[src/rtl/logic_unit_pkg.sv]
// Shared opcode definitions for the pipelined bitwise logic unit.
// Optional feature macro used by the top: LOGIC_UNIT_PARITY_EN.
package logic_unit_pkg;

    localparam int OP_W = 3;

    typedef enum logic [OP_W-1:0] {
        OP_AND   = 3'b000,
        OP_OR    = 3'b001,
        OP_XOR   = 3'b010,
        OP_NOR   = 3'b011,
        OP_XNOR  = 3'b100,
        OP_ANDN  = 3'b101,
        OP_PASSA = 3'b110,
        OP_ACCX  = 3'b111
    } logic_op_e;

    function automatic logic is_accx(input logic_op_e op);
        return (op == OP_ACCX);
    endfunction

endpackage

[src/rtl/logic_unit_core.sv]
// Combinational evaluator for the eight bitwise operations; ACCX folds the
// running accumulator into a ^ b.
module logic_unit_core
    import logic_unit_pkg::*;
#(
    parameter int WIDTH = 32
) (
    input  logic_op_e          op,
    input  logic [WIDTH-1:0]   a,
    input  logic [WIDTH-1:0]   b,
    input  logic [WIDTH-1:0]   acc,
    output logic [WIDTH-1:0]   result,
    output logic               zero
);

    always_comb begin
        result = '0;
        unique case (op)
            OP_AND:   result = a & b;
            OP_OR:    result = a | b;
            OP_XOR:   result = a ^ b;
            OP_NOR:   result = ~(a | b);
            OP_XNOR:  result = ~(a ^ b);
            OP_ANDN:  result = a & ~b;
            OP_PASSA: result = a;
            OP_ACCX:  result = acc ^ a ^ b;
            default:  result = '0;
        endcase
    end

    assign zero = (result == '0);

endmodule

[src/rtl/logic_unit_pipe.sv]
// Two-stage valid/ready bitwise logic unit with XOR-accumulate groups.
// Define LOGIC_UNIT_PARITY_EN to add the registered out_parity output.
module logic_unit_pipe
    import logic_unit_pkg::*;
#(
    parameter int WIDTH = 32
) (
    input  logic               clk,
    input  logic               rst_n,
    input  logic               in_valid,
    output logic               in_ready,
    input  logic [OP_W-1:0]    in_op,
    input  logic [WIDTH-1:0]   in_a,
    input  logic [WIDTH-1:0]   in_b,
    input  logic               in_last,
    output logic               out_valid,
    input  logic               out_ready,
    output logic [WIDTH-1:0]   out_result,
`ifdef LOGIC_UNIT_PARITY_EN
    output logic               out_parity,
`endif
    output logic               out_zero
);

    logic               s1_valid;
    logic_op_e          s1_op;
    logic [WIDTH-1:0]   s1_a;
    logic [WIDTH-1:0]   s1_b;
    logic               s1_last;

    logic               s2_valid;
    logic [WIDTH-1:0]   s2_result;
    logic               s2_zero;
    logic [WIDTH-1:0]   acc;

    logic [WIDTH-1:0]   core_result;
    logic               core_zero;
    logic               s2_free;
    logic               s1_adv;
    logic               s1_absorb;
    logic               accept;

    // An absorbed ACCX beat still waits for a free S2 so group ordering stays simple.
    assign s2_free   = !s2_valid || out_ready;
    assign s1_adv    = s1_valid && s2_free;
    assign in_ready  = !s1_valid || s2_free;
    assign accept    = in_valid && in_ready;
    assign s1_absorb = is_accx(s1_op) && !s1_last;

    logic_unit_core #(.WIDTH(WIDTH)) u_core (
        .op     (s1_op),
        .a      (s1_a),
        .b      (s1_b),
        .acc    (acc),
        .result (core_result),
        .zero   (core_zero)
    );

    always_ff @(posedge clk or negedge rst_n) begin
        if (!rst_n) begin
            s1_valid <= 1'b0;
            s1_op    <= OP_AND;
            s1_a     <= '0;
            s1_b     <= '0;
            s1_last  <= 1'b0;
        end else if (accept) begin
            s1_valid <= 1'b1;
            s1_op    <= logic_op_e'(in_op);
            s1_a     <= in_a;
            s1_b     <= in_b;
            s1_last  <= in_last;
        end else if (s1_adv) begin
            s1_valid <= 1'b0;
        end
    end

    always_ff @(posedge clk or negedge rst_n) begin
        if (!rst_n) begin
            s2_valid  <= 1'b0;
            s2_result <= '0;
            s2_zero   <= 1'b0;
        end else if (s1_adv) begin
            s2_valid <= !s1_absorb;
            if (!s1_absorb) begin
                s2_result <= core_result;
                s2_zero   <= core_zero;
            end
        end else if (out_ready) begin
            s2_valid <= 1'b0;
        end
    end

    // A closing ACCX beat hands acc ^ a ^ b to S2 and restarts the group at zero.
    always_ff @(posedge clk or negedge rst_n) begin
        if (!rst_n) begin
            acc <= '0;
        end else if (s1_adv && is_accx(s1_op)) begin
            acc <= s1_last ? '0 : core_result;
        end
    end

`ifdef LOGIC_UNIT_PARITY_EN
    logic s2_parity;

    always_ff @(posedge clk or negedge rst_n) begin
        if (!rst_n) begin
            s2_parity <= 1'b0;
        end else if (s1_adv && !s1_absorb) begin
            s2_parity <= ^core_result;
        end
    end

    assign out_parity = s2_parity;
`endif

    assign out_valid  = s2_valid;
    assign out_result = s2_result;
    assign out_zero   = s2_zero;

endmodule
[config.mk]
export PLATFORM = asap7
export DESIGN_NAME = logic_unit_pipe
export DESIGN_NICKNAME = d
export VERILOG_FILES = /design/src/rtl/logic_unit_pkg.sv /design/src/rtl/logic_unit_core.sv /design/src/rtl/logic_unit_pipe.sv
export SDC_FILE = /design/constraint.sdc
export NUM_CORES = 1
export LEC_CHECK = 0
export ABC_AREA = 1
export ABC_CLOCK_PERIOD_IN_PS = 350
export BUFFER_PORTS_ARGS = -buffer_cell BUFx2_ASAP7_75t_R
export CAP_MARGIN = 0
export CORE_ASPECT_RATIO = 0.5
export CORE_MARGIN = 2.5
export CORE_UTILIZATION = 50
export CORNER = TC
export DETAILED_ROUTE_END_ITERATION = 12
export PLACE_DENSITY_LB_ADDON = 0.12
export SETUP_SLACK_MARGIN = 2.0
export SYNTH_ARGS = -nofsm -noshare
export SYNTH_HDL_FRONTEND = slang
export SYNTH_SLANG_ARGS = --single-unit
[constraint.sdc]
# times in ps, capacitances in fF
create_clock -name clk -period 350 [get_ports clk]
set_input_delay 70 -clock clk [delete_from_list [all_inputs] [get_ports clk]]
set_output_delay 70 -clock clk [all_outputs]
set_load 1 [all_outputs]
Word-level counts from Yosys, hierarchy flattened. Index checks and enable logic that the tools add are counted.

Flip-flop bits (word level): 135. Logic and storage cells: 47.

Muxes and demuxes: 6. Bitwise operators: 10. Eq/ne operators: 7. Reduce and logical (&&, ||, !) cells: 15.

Operators with widths (count): $pmux 32 s8 (1); $not 32->32 (3); $xor 32x32->32 (3); $and 32x32->32 (2); $logic_not 32->1 (1); $mux 32 (1); $or 32x32->32 (1); $eq 3x3->1 const B (4); $eq 3x2->1 const B (2); $logic_and 1x1->1 (4); $logic_not 1->1 (4); $mux 1 (4); $reduce_bool 2->1 (2); $eq 3x1->1 const B (1); $logic_not 3->1 (1); $logic_or 1x1->1 (2); $reduce_and 2->1 (1); $not 1->1 (1).

Longest topological paths before layout. Gate-level depths: netlist of run 1.

Depth in word-level cells: 5. Mapped depth: 13.

Cells and area by module. A second synthesis of run 1 with hierarchy kept.

Cell total of the unflattened synthesis: 1445. Area, all modules: 177.614 um^2.

Modules (own cells, without submodules): logic_unit_pipe (seq. area each 51.176 um^2, times used 1, area an instance 99.596 um^2, cells each 724); logic_unit_core (seq. area each 0.000 um^2, times used 1, area an instance 78.018 um^2, cells each 721).

Worst setup path after synthesis of run 1. No wires, ideal clock.

Kind: reg2reg. Start point: reg s1_op[2]. End point: reg s2_zero, in the netlist out_zero. Slack: 3.1 ps. Path buffers: 2. Arrival: 324.2 ps. Stages on the path, launching flop included: 14. Path through: DFFASRHQNx1 -> BUFx6f -> NAND2x2 -> NOR2x2 -> BUFx12f -> NAND2x2 -> OAI21x1 -> AOI211x1 -> NAND2x1 -> NOR2x1 -> NAND2x1 -> NOR2x1 -> NAND2x1 -> OAI21x1.

Longest elaborated chain between the ends: 4.

RTL lines: from (decl) (RTL line logic_unit_pipe.sv:26) `logic_op_e s1_op;`; from (signal assigned) (RTL line logic_unit_pipe.sv:68) `s1_op <= logic_op_e'(in_op);`; branches (longest 4 deep; another with $pmux 32 s8); to (signal assigned) (RTL line logic_unit_pipe.sv:86) `s2_zero <= core_zero;`; to (decl) (RTL line logic_unit_pipe.sv:33) `logic s2_zero;`.

Parallel ways; which one is timed is not known. A chain may end at the register's enable or synchronous reset.

Final worst setup path of run 1.
Start point: reg s1_op[0]. End point: reg s2_zero, in the netlist out_zero.

Same word-level chain as after synthesis.

==> results of run 1 <==
## per-stage QoR
step                utilization, %  worst slack (ps)  instance area [µm²]  hold slack [ps]
floorplan                        -              3.12                  152             48.8
global placement              57.6              5.44                  165             60.8
detailed placement            57.6             0.452                  165             61.0
CTS                           60.4              3.11                  173             4.09
global route                  60.8              1.18                  174             5.17
finish                        60.8              10.2                  174             3.98
## cell type report
cell class | instances | area, µm² | share of cell area [%]
repair buffers | 198 | 17.6 | 10.1
clock inverters | 7 | 0.700 | 0.402
tie cells | 135 | 5.90 | 3.39
inverters | 126 | 5.63 | 3.23
clock buffers | 25 | 6.56 | 3.77
well taps | 88 | 2.57 | 1.47
flip-flops and latches | 135 | 51.2 | 29.4
multi-input cells | 777 | 83.9 | 48.2
## sequential cells by signal, indices dropped and copies added (netlist names)
signal and cells:
s1_b 32, out_valid 1, s1_a 32, acc 32
s1_valid 1, out_zero 1, s1_last 1, s1_op 3
out_result 32
## cells in the mapped netlist (all sizes together) (12+ instances only)
library cell,n
AO21,108
AND2,49
AOI21,28
OAI22,12
AND3,14
INV,126
NAND2,143
BUF,66
NOR3,22
NAND3,40
OR3,12
XOR2,69
DFFASRHQN,135
OAI21,35
NOR2,179
AO22,21
AOI22,17
OA21,14
## routing by layer
metal  global-route usage [%]  up-vias
M1                          -     3948
M4                       2.48      125
M2                       18.1     5867
M6                          0        0
M5                       2.78        0
M3                       16.1      548
M7                          0        -
## power breakdown
| part | total (mW) | switching, mW | internal [mW] |
|---|---|---|---|
| Combinational | 1.25 | 0.643 | 0.604 |
| Sequential | 0.703 | 0.117 | 0.586 |
| Clock | 0.625 | 0.224 | 0.401 |
| Total | 2.57 | 0.983 | 1.59 |
## logic make-up after synthesis
logic type,after synthesis,share of synthesized area [%]
AOI/OAI and AO/OA,238,17.6
other,1,0.0300
and+or+nand+nor,461,31.2
buffers and inverters,192,7.49
DFF,135,35.1
xor gates and xnor gates,78,8.57
## critical path: stages, from the launching register on
cell	delay, ps
DFFASRHQNx1_ASAP7_75t_R	68
BUFx6f_ASAP7_75t_R	29
BUFx6f_ASAP7_75t_R	20
NAND3x1_ASAP7_75t_R	23
BUFx4f_ASAP7_75t_R	34
NAND2x1_ASAP7_75t_R	12
OA21x2_ASAP7_75t_R	19
NOR2x1_ASAP7_75t_R	13
NAND2x1_ASAP7_75t_R	14
NOR2x1_ASAP7_75t_R	15
NAND2x1_ASAP7_75t_R	13
NOR2x1_ASAP7_75t_R	21
NAND2x1_ASAP7_75t_R	15
OAI21x1_ASAP7_75t_R	14
## final timing paths
kind / start / endpoint / slack, ps / cells past startpoint
worst max-delay path: s1_op[0] / out_zero / 10 / 13
worst min-delay path: rst_n / s1_a[3] / 4 / 1
worst max register to register: s1_op[0] / out_zero / 10 / 13
worst min register to register: acc[0] / acc[0] / 62 / 1
max in group asynchronous: rst_n / acc[25] / 234 / 2
min in group clk: in_b[24] / s1_b[24] / 9 / 2
## what timing repair did
item                       CTS  global route
pin swaps                    0             5
setup buffers                5             9
setup endpoints to repair    1             1
gates resized for setup      2            11
cloned                       0             2
==> results.md, run 1 <==
- Critical path fanouts, max: 9
- Area of the die: 498 µm²
- Main synth FF type: DFFASRHQNx1_ASAP7_75t_R
- Die Y-Extent: 17.1 µm
- Ant diodes: 0
- Synthesis-to-finish area growth: 19.3%
- Number of rows created at floorplan: 44
- Number of nets in the layout: 1462
- Number of levels the H-tree was split into: 4
- Final setup violation count: 0
- Run status: finished clean
- Pin count of the biggest net entering global routing: 63
- Setup skew after layout: 7.63 ps
- Maximum clock insertion buffer count: 2
- Layout cell share with drive strength beyond 1: 27.8%
- Leak Pwr: approximately 120 nW
- CTS root buf: BUFx8_ASAP7_75t_R
- Minimum period implied by the final worst setup slack: 340 ps
- Post-synthesis async set-or-reset flop share: between 90% and 100%
- Number of buffers added to fix hold violations after cts: 0
- Average vias per placed instance: between 7 and 8
- Hold Vio Cnt, Final: 0
- Worst min path class: in -> async
- Dominant cell type by area after synthesis: DFFASRHQNx1_ASAP7_75t_R
- Detailed Place HPWL: 2.50 mm
- Number of global-route vias before repair: between 9000 and 10000
- Number of warnings issued by yosys: 1
- Residual DRC: 0
- Setup repair after global routing missed its margin: no
- Post-route total power: 2.57 mW
- Cell types occupying the most area after synthesis: DFFASRHQNx1_ASAP7_75t_R, NOR2x1_ASAP7_75t_R, NAND2x1_ASAP7_75t_R
- I/O Pins: 107
- Max cap viols: 0
- Insertion delay of the later-clocked pin in the worst-skew pair: 82 ps
- Max Fclk: 2940 MHz
- Count of unique library cells instantiated by Yosys: 31
- Die width: 29.2 µm
- Core Region: 286 µm²
- Top-area cell type share of the netlist area: about a third
- Antenna violation net count after detailed routing: 0
- Total overflow reported by the global router: 0
- Iter 0 DRT Violations: 187
- CTS tree: done
- Slew Limit Fails: 0
- Number of non-filler instances in the completed layout: 1491
- Combined area of all synthesized cells: between 100 and 150 µm²
- Number of clock sinks: about 140
- Commonest cells after routing, fill and taps aside: NOR2x1_ASAP7_75t_R, NAND2x1_ASAP7_75t_R, DFFASRHQNx1_ASAP7_75t_R, TIEHIx1_ASAP7_75t_R, INVx1_ASAP7_75t_R
- M4 wire len: ~300 µm
- Highest Signal Layer: M5
- Amount of wire on M3 after detailed routing: roughly 1.6 mm
- Post-route clock period utilization: 97.1%
- Dpl cells: 1443
- Number of buffers inserted during clock tree synthesis: 17
- Synthesized area divided by synthesized cell count: 0.132 µm²
- Pwr per Cell Area: ~15000 mW/mm²
- Fill cells: around 1500
- Initial standard-cell utilization of the core: 51.0%
- Worst path required time: 407 ps
- Routed length per placed instance: 2.23 µm
- Maximum ir drop on the vdd rail: around 4.3 mV
- Number of buffers inserted by port buffering: about 110
- Tightest Pin Transition: 151 ps
- Normalized max-slew margin: between 50% and 60%
- Detailed-routing wirelength on M2: about 1.3 mm
- Global-route wire length before repair: 5.12 mm
- Final total negative setup slack: 0 ps
- Detailed-router iteration count before antenna repair: 4
- Number of instances in the synthesized netlist: 1105
- Critical Path AT: 397 ps
- Clock transition time at the flip-flop clock pins of the worst setup and hold paths: 13 ps
- DR vias: 10500
- Final wirelength: around 3.3 mm
- Crit start category: flip-flop
- Synthesized flop and latch total: 135
- Sequential-to-total area share from yosys stat: between 30% and 40%
- Gr usage total: 8.11%
- Critical path capture point type: flip-flop
- Placer's final routability congestion estimate: between 0.5 and 0.6
- Commonest non-fill, non-tap cell in the layout: NOR2x1_ASAP7_75t_R
- Worst Path Class, Setup: reg -> reg
No activity file was read; power rests on OpenSTA's default activity.
==> inputs of run 2 (changes only) <==
Settings changed: CORE_UTILIZATION 50 to 55, CTS_CLUSTER_SIZE set to 28, GPL_TIMING_DRIVEN set to 0.
==> run 2 against run 1 <==
The run now ends with setup timing unresolved. Via count is 3.9% higher. Hold slack improved by 5.0 ps. Critical path depth increased by 2. Clock-buffer cell count up 2. Fmax decreased by 4.9%. Critical path type unchanged. Utilization rose by 8.4 points. First-iteration DRC count down 19%.
==> results.md, run 2 (synthesis results as in run 1) <==
- Commonest cells after routing, fill and taps aside: NOR2x1_ASAP7_75t_R, BUFx2_ASAP7_75t_R, NAND2x1_ASAP7_75t_R, DFFASRHQNx1_ASAP7_75t_R, TIEHIx1_ASAP7_75t_R
- Sequence of cells on the critical path: BUFx3 > INVx3 > BUFx3 > BUFx6f > AOI21x1 > BUFx3 > NAND3x1 > NOR2x1 > NOR2x1 > NAND2x1 > NOR2x1 > NAND2x1 > NOR2x1 > NAND3x1 > OAI21x1
- Number of clock sinks: 135
- Antenna violation net count after detailed routing: 0
- Hold Vio Cnt, Final: 0
- Pwr per Cell Area: 14600 mW/mm²
- Fill cells: roughly 1300
- Number of global-route vias before repair: 9846
- Maximum clock insertion buffer count: 2
- Global-route wire length before repair: 5.44 mm
- Critical Path AT: 429 ps
- Max Fclk: roughly 2800 MHz
- Routed length per placed instance: 2.45 µm
- Worst Min Path Start: in_b[19]
- I/O Pins: 107
- Clock transition time at the flip-flop clock pins of the worst setup and hold paths: 13 ps
- Synthesis-to-finish area growth: 20.5%
- Core Region: 254 µm²
- Number of nets in the layout: 1479
- Ant diodes: 0
- Setup skew after layout: around 7 ps
- Amount of wire on M3 after detailed routing: 1.67 mm
- Initial standard-cell utilization of the core: roughly 57%
- Tightest Pin Transition: 123 ps
- Layout cell share with drive strength beyond 1: between 20 and 30%
- Total overflow reported by the global router: 0
- Maximum ir drop on the vdd rail: 6.86 mV
- Area of the die: 463 µm²
- Gr usage total: 9.48%
- Normalized max-slew margin: 61.7%
- End of the worst hold path: s1_b[19]
- Critical path fanouts, max: 6
- CTS root buf: BUFx8_ASAP7_75t_R
- Placer's final routability congestion estimate: 0.577
- Number of levels the H-tree was split into: 4
- Worst Path Class, Setup: reg -> reg
- Pre-CTS setup slack: -52.3 ps
- Minimum period implied by the final worst setup slack: 357 ps
- Worst stage delay on the critical path: slightly above 60 ps
- Violated checks: setup timing
- Detailed-router iteration count before antenna repair: 4
- Final wirelength: 3.68 mm
- Most numerous cell on the critical path: NOR2x1_ASAP7_75t_R
- Final total negative setup slack: -7.37 ps
- Post-Layout Inst Area: 176 µm²
- Commonest non-fill, non-tap cell in the layout: NOR2x1_ASAP7_75t_R
- Origin of the critical flop-to-flop path: s1_op[2]
- Instance area after placement: approximately 160 µm²
- Slew Limit Fails: 0
- Leak Pwr: 124 nW
- Detailed Place HPWL: 2.70 mm
- Insertion delay of the later-clocked pin in the worst-skew pair: 82 ps
- Worst r2r path cells: 15
- Number of cells on the worst hold path: 2
- Final setup violation count: 1
- Average vias per placed instance: a little over 7
- Detailed-routing wirelength on M2: roughly 1.4 mm
- CTS tree: done
- Critical path capture point type: flip-flop
- Die Y-Extent: 16.5 µm
- Endpoint of the worst-slack reg-to-reg timing path: out_zero
- Run status: complete, but fails checks
- DR vias: 10900
- Iter 0 DRT Violations: between 150 and 200
- Max cap viols: 0
- Post-route clock period utilization: 102%
- Setup repair after global routing missed its margin: yes
- Number of buffers inserted during clock tree synthesis: 17
- Critical Path Slowest Stage Cell: DFFASRHQNx1_ASAP7_75t_R
- Residual DRC: 0
- Layout Utilization: 69.2%
- M4 wire len: 474 µm
- Pin count of the biggest net entering global routing: 57
- Worst min path class: in -> reg
- Number of buffers inserted by port buffering: 106
- Minimum setup slack in the final design: -7.37 ps
- Number of rows created at floorplan: 41
- Worst path required time: 422 ps
- Die width: 28.0 µm
- Flop-to-flop setup slack: -7 ps
- Crit start category: flip-flop
==> run 2: changes by cell type in the layout (fill, tap and decap cells not counted), sizes merged <==
cell	previous run	this run
INV	133	131
BUF	223	242
==> run 2: per-stage QoR <==
stage          power [mW]  hold slack (ps)  instances
2_1_floorplan        1.67             48.8       1239
4_1_cts              2.54             5.48       1484
6_report             2.56             8.96       1502
3_5_place_dp         1.88             61.9       1429
5_1_grt              2.65             6.53       1502
3_3_place_gp         1.87             61.4       1427
==> run 2: worst max-delay path: cells and delay by family (launching register included) <==
kind                   cells  cell delay, ps
DFF                        1              61
and+or+nand+nor            8             137
buffers and inverters      5             107
AOI/OAI and AO/OA          2              40
==> run 2: metal layers <==
layer / share of wire, % / vias up / track usage [%]
M7: 0 / - / 0
M6: 0 / 0 / 0
M5: 4.7 / 0 / 2.94
M4: 13 / 133 / 2.91
M3: 45 / 783 / 18.1
M2: 37 / 6008 / 22.4
M1: - / 3978 / -
==> run 2: area by class of cell <==
cell class	count	area [µm²]	area share [%]
inverters	126	5.64	3.21
repair buffers	149	12.7	7.25
clock inverters	5	0.379	0.216
multi-input cells	777	84.6	48.1
well taps	82	2.39	1.36
clock buffers	27	6.84	3.89
plain buffers	66	6.18	3.52
tie cells	135	5.90	3.36
flip-flops and latches	135	51.2	29.1
==> run 2: worst max path at each step <==
stage	slack (ps)	to	start
2_1_floorplan	3	out_zero	s1_op[2]
3_3_place_gp	-51	out_zero	s1_op[2]
3_5_place_dp	-52	out_zero	s1_op[2]
4_1_cts	3	out_zero	s1_op[0]
5_1_grt	-12	out_zero	s1_op[2]
6_report	-7	out_zero	s1_op[2]
==> run 2: report_power, final <==
part	switching, mW	internal [mW]
Sequential	0.103	0.586
Combinational	0.669	0.582
Clock	0.214	0.409
==> run 2: timing repair <==
item / CTS / global route
setup buffers: 22 / 16
endpoints found under the setup margin: 61 / 53
hold buffers: 1 / 0
cloned: 0 / 2
resized for setup: 36 / 13
endpoints found under the hold margin: 8 / 0
pin swaps: 9 / 5
==> inputs of run 3 (changes only) <==
Settings changed: ABC_CLOCK_PERIOD_IN_PS 350 to 304.
Clock period 350 ps to 304 ps, I/O delays scaled along.
==> run 3 against run 2 <==
The run still ends with setup timing unresolved. Non-clock buffer count is 80 higher. Sequential power is 15% higher. Hold slack got worse by 6.1 ps. Wire length up 7.7%. Fmax increased by 2.4%. Flip-flop and latch count is the same. Cell count is 5.4% higher. Global-route usage increased by 0.57 points. Clock skew increased by 1.9 ps. Via count grew 4.6%. Clock power grew 12%. Clock-buffer cell count down 4.
==> results.md, run 3 (synthesis results as in run 1) <==
- Run status: complete, but fails checks
- Violated checks: setup timing
- Critical Path AT: 407 ps
- Commonest cells after routing, fill and taps aside: BUFx2_ASAP7_75t_R, NOR2x1_ASAP7_75t_R, DFFASRHQNx1_ASAP7_75t_R, TIEHIx1_ASAP7_75t_R, NAND2x1_ASAP7_75t_R
- Hold Vio Cnt, Final: 0
- Critical path fanouts, max: 5
- Worst min path class: in -> reg
- Detailed Place HPWL: roughly 2.8 mm
- Number of levels the H-tree was split into: 4
- Residual DRC: 0
- Average vias per placed instance: about 7
- Worst Path Class, Setup: reg -> reg
- I/O Pins: 107
- CTS root buf: BUFx8_ASAP7_75t_R
- Instance area after placement: 163 µm²
- Number of clock sinks: 135
- Maximum clock insertion buffer count: 2
- DR vias: 11400
- Insertion delay of the later-clocked pin in the worst-skew pair: 83 ps
- Normalized max-slew margin: 67.0%
- Layout cell share with drive strength beyond 1: roughly a third
- Crit start category: flip-flop
- Number of rows created at floorplan: 41
- Area of the die: between 400 and 500 µm²
- Clock transition time at the flip-flop clock pins of the worst setup and hold paths: 13 ps
- Minimum period implied by the final worst setup slack: between 300 and 400 ps
- Gr usage total: 10.1%
- Global-route wire length before repair: around 5.7 mm
- Iter 0 DRT Violations: around 160
- Setup repair after global routing missed its margin: yes
- Tightest Pin Transition: 105 ps
- Fill cells: 1257
- Slew Limit Fails: 0
- Worst path required time: 362 ps
- Antenna violation net count after detailed routing: 0
- Die Y-Extent: 16.5 µm
- Leak Pwr: 142 nW
- Final wirelength: 3.97 mm
- Placer's final routability congestion estimate: 0.586
- Final setup violation count: 40
- Setup skew after layout: approximately 8.9 ps
- Max cap viols: 0
- WHS: 2.81 ps
- CTS tree: done
- Die width: 28.0 µm
- Commonest non-fill, non-tap cell in the layout: BUFx2_ASAP7_75t_R
- Pre-CTS setup slack: -101 ps
- Total overflow reported by the global router: 0
- Detailed-router iteration count before antenna repair: 4
- Initial standard-cell utilization of the core: 57.4%
- Pin count of the biggest net entering global routing: between 50 and 60
- Post-Layout Inst Area: 188 µm²
- Pwr per Cell Area: 16600 mW/mm²
- Max Fclk: 2870 MHz
- Minimum setup slack in the final design: -44.9 ps
- Worst setup path start: s1_op[2]
- Number of buffers inserted by port buffering: 106
- Number of nets in the layout: 1560
- Number of global-route vias before repair: 10200
- Origin of the critical flop-to-flop path: s1_op[2]
- Core Region: approximately 250 µm²
- Routed length per placed instance: 2.50 µm
- Post-route clock period utilization: 115%
- Worst Min Path Start: in_b[30]
- Ant diodes: 0
- Number of buffers inserted during clock tree synthesis: 17
- Critical path capture point type: flip-flop
- Synthesis-to-finish area growth: 28.5%
- Maximum ir drop on the vdd rail: between 8 and 9 mV
## run 3: cell count changes in the layout (fill, tap and decap cells not counted), sizes merged
cell | previous run | this run
BUF | 242 | 318
NOR2 | 179 | 180
INV | 131 | 135
## run 3: final cells by class
cell class                 count  area [µm²]  area share [%]
clock buffer                  23        6.21            3.31
sequential                   135        51.2            27.3
clock inverter                 9       0.787           0.420
multi-input combinational    778        86.3            46.0
tie                          135        5.90            3.15
timing repair buffer         230        21.1            11.2
tap                           82        2.39            1.27
inverter                     126        5.80            3.09
buffer                        65        7.93            4.23
## run 3: stage by stage
step | utilization (%) | power, mW | std cells | TNS, ps
2_1_floorplan | - | 1.92 | 1239 | -64.8
3_3_place_gp | 63.8 | 2.16 | 1427 | -2688
3_5_place_dp | 64.2 | 2.19 | 1429 | -2566
4_1_cts | 71.2 | 3.00 | 1547 | -107
5_1_grt | 73.8 | 3.21 | 1583 | -723
6_report | 73.8 | 3.12 | 1583 | -359
## run 3: final timing paths
kind / endpoint / slack, ps / cells after the start
worst max register to register: out_zero / -45 / 13
worst min register to register: acc[3] / 61 / 1
max in group asynchronous: acc[7] / 135 / 4
worst max-delay path: out_zero / -45 / 13
worst min-delay path: s1_b[30] / 3 / 2
min in group asynchronous: out_result[8] / 10 / 2
## run 3: where the power goes
part	total, mW	switching (mW)	internal [mW]
logic	1.63	0.846	0.781
registers	0.794	0.119	0.675
clock network	0.697	0.257	0.440
## run 3: worst max-delay path: stages, from the launching register on
cell                     delay, ps
DFFASRHQNx1_ASAP7_75t_R         75
BUFx3_ASAP7_75t_R               31
NOR2x2_ASAP7_75t_R              23
NAND2x2_ASAP7_75t_R             25
BUFx6f_ASAP7_75t_R              28
XOR2x2_ASAP7_75t_R              34
NOR2x1_ASAP7_75t_R              12
NOR2x1_ASAP7_75t_R              13
NAND2x1_ASAP7_75t_R             17
NOR2x1_ASAP7_75t_R              15
NAND2x1_ASAP7_75t_R             11
NOR2x1_ASAP7_75t_R              15
NAND2x1_ASAP7_75t_R             14
OAI21x1_ASAP7_75t_R             13
## run 3: what timing repair did
item / in CTS / in global routing
setup buffers: 37 / 26
gates cloned: 10 / 2
resized for setup: 104 / 64
setup endpoints to repair: 76 / 106
hold buffers: 39 / 10
pin swaps: 27 / 20
hold endpoints to repair: 65 / 10
## run 3: routing by layer
| layer | routed length [µm] | global-route usage [%] | vias up |
|---|---|---|---|
| M1 | - | - | 4139 |
| M2 | 1450 | 24.1 | 6233 |
| M3 | 1750 | 18.5 | 916 |
| M6 | 0 | 0 | 0 |
| M5 | 175 | 2.94 | 2 |
| M7 | 0 | 0 | - |
| M4 | 593 | 3.62 | 118 |
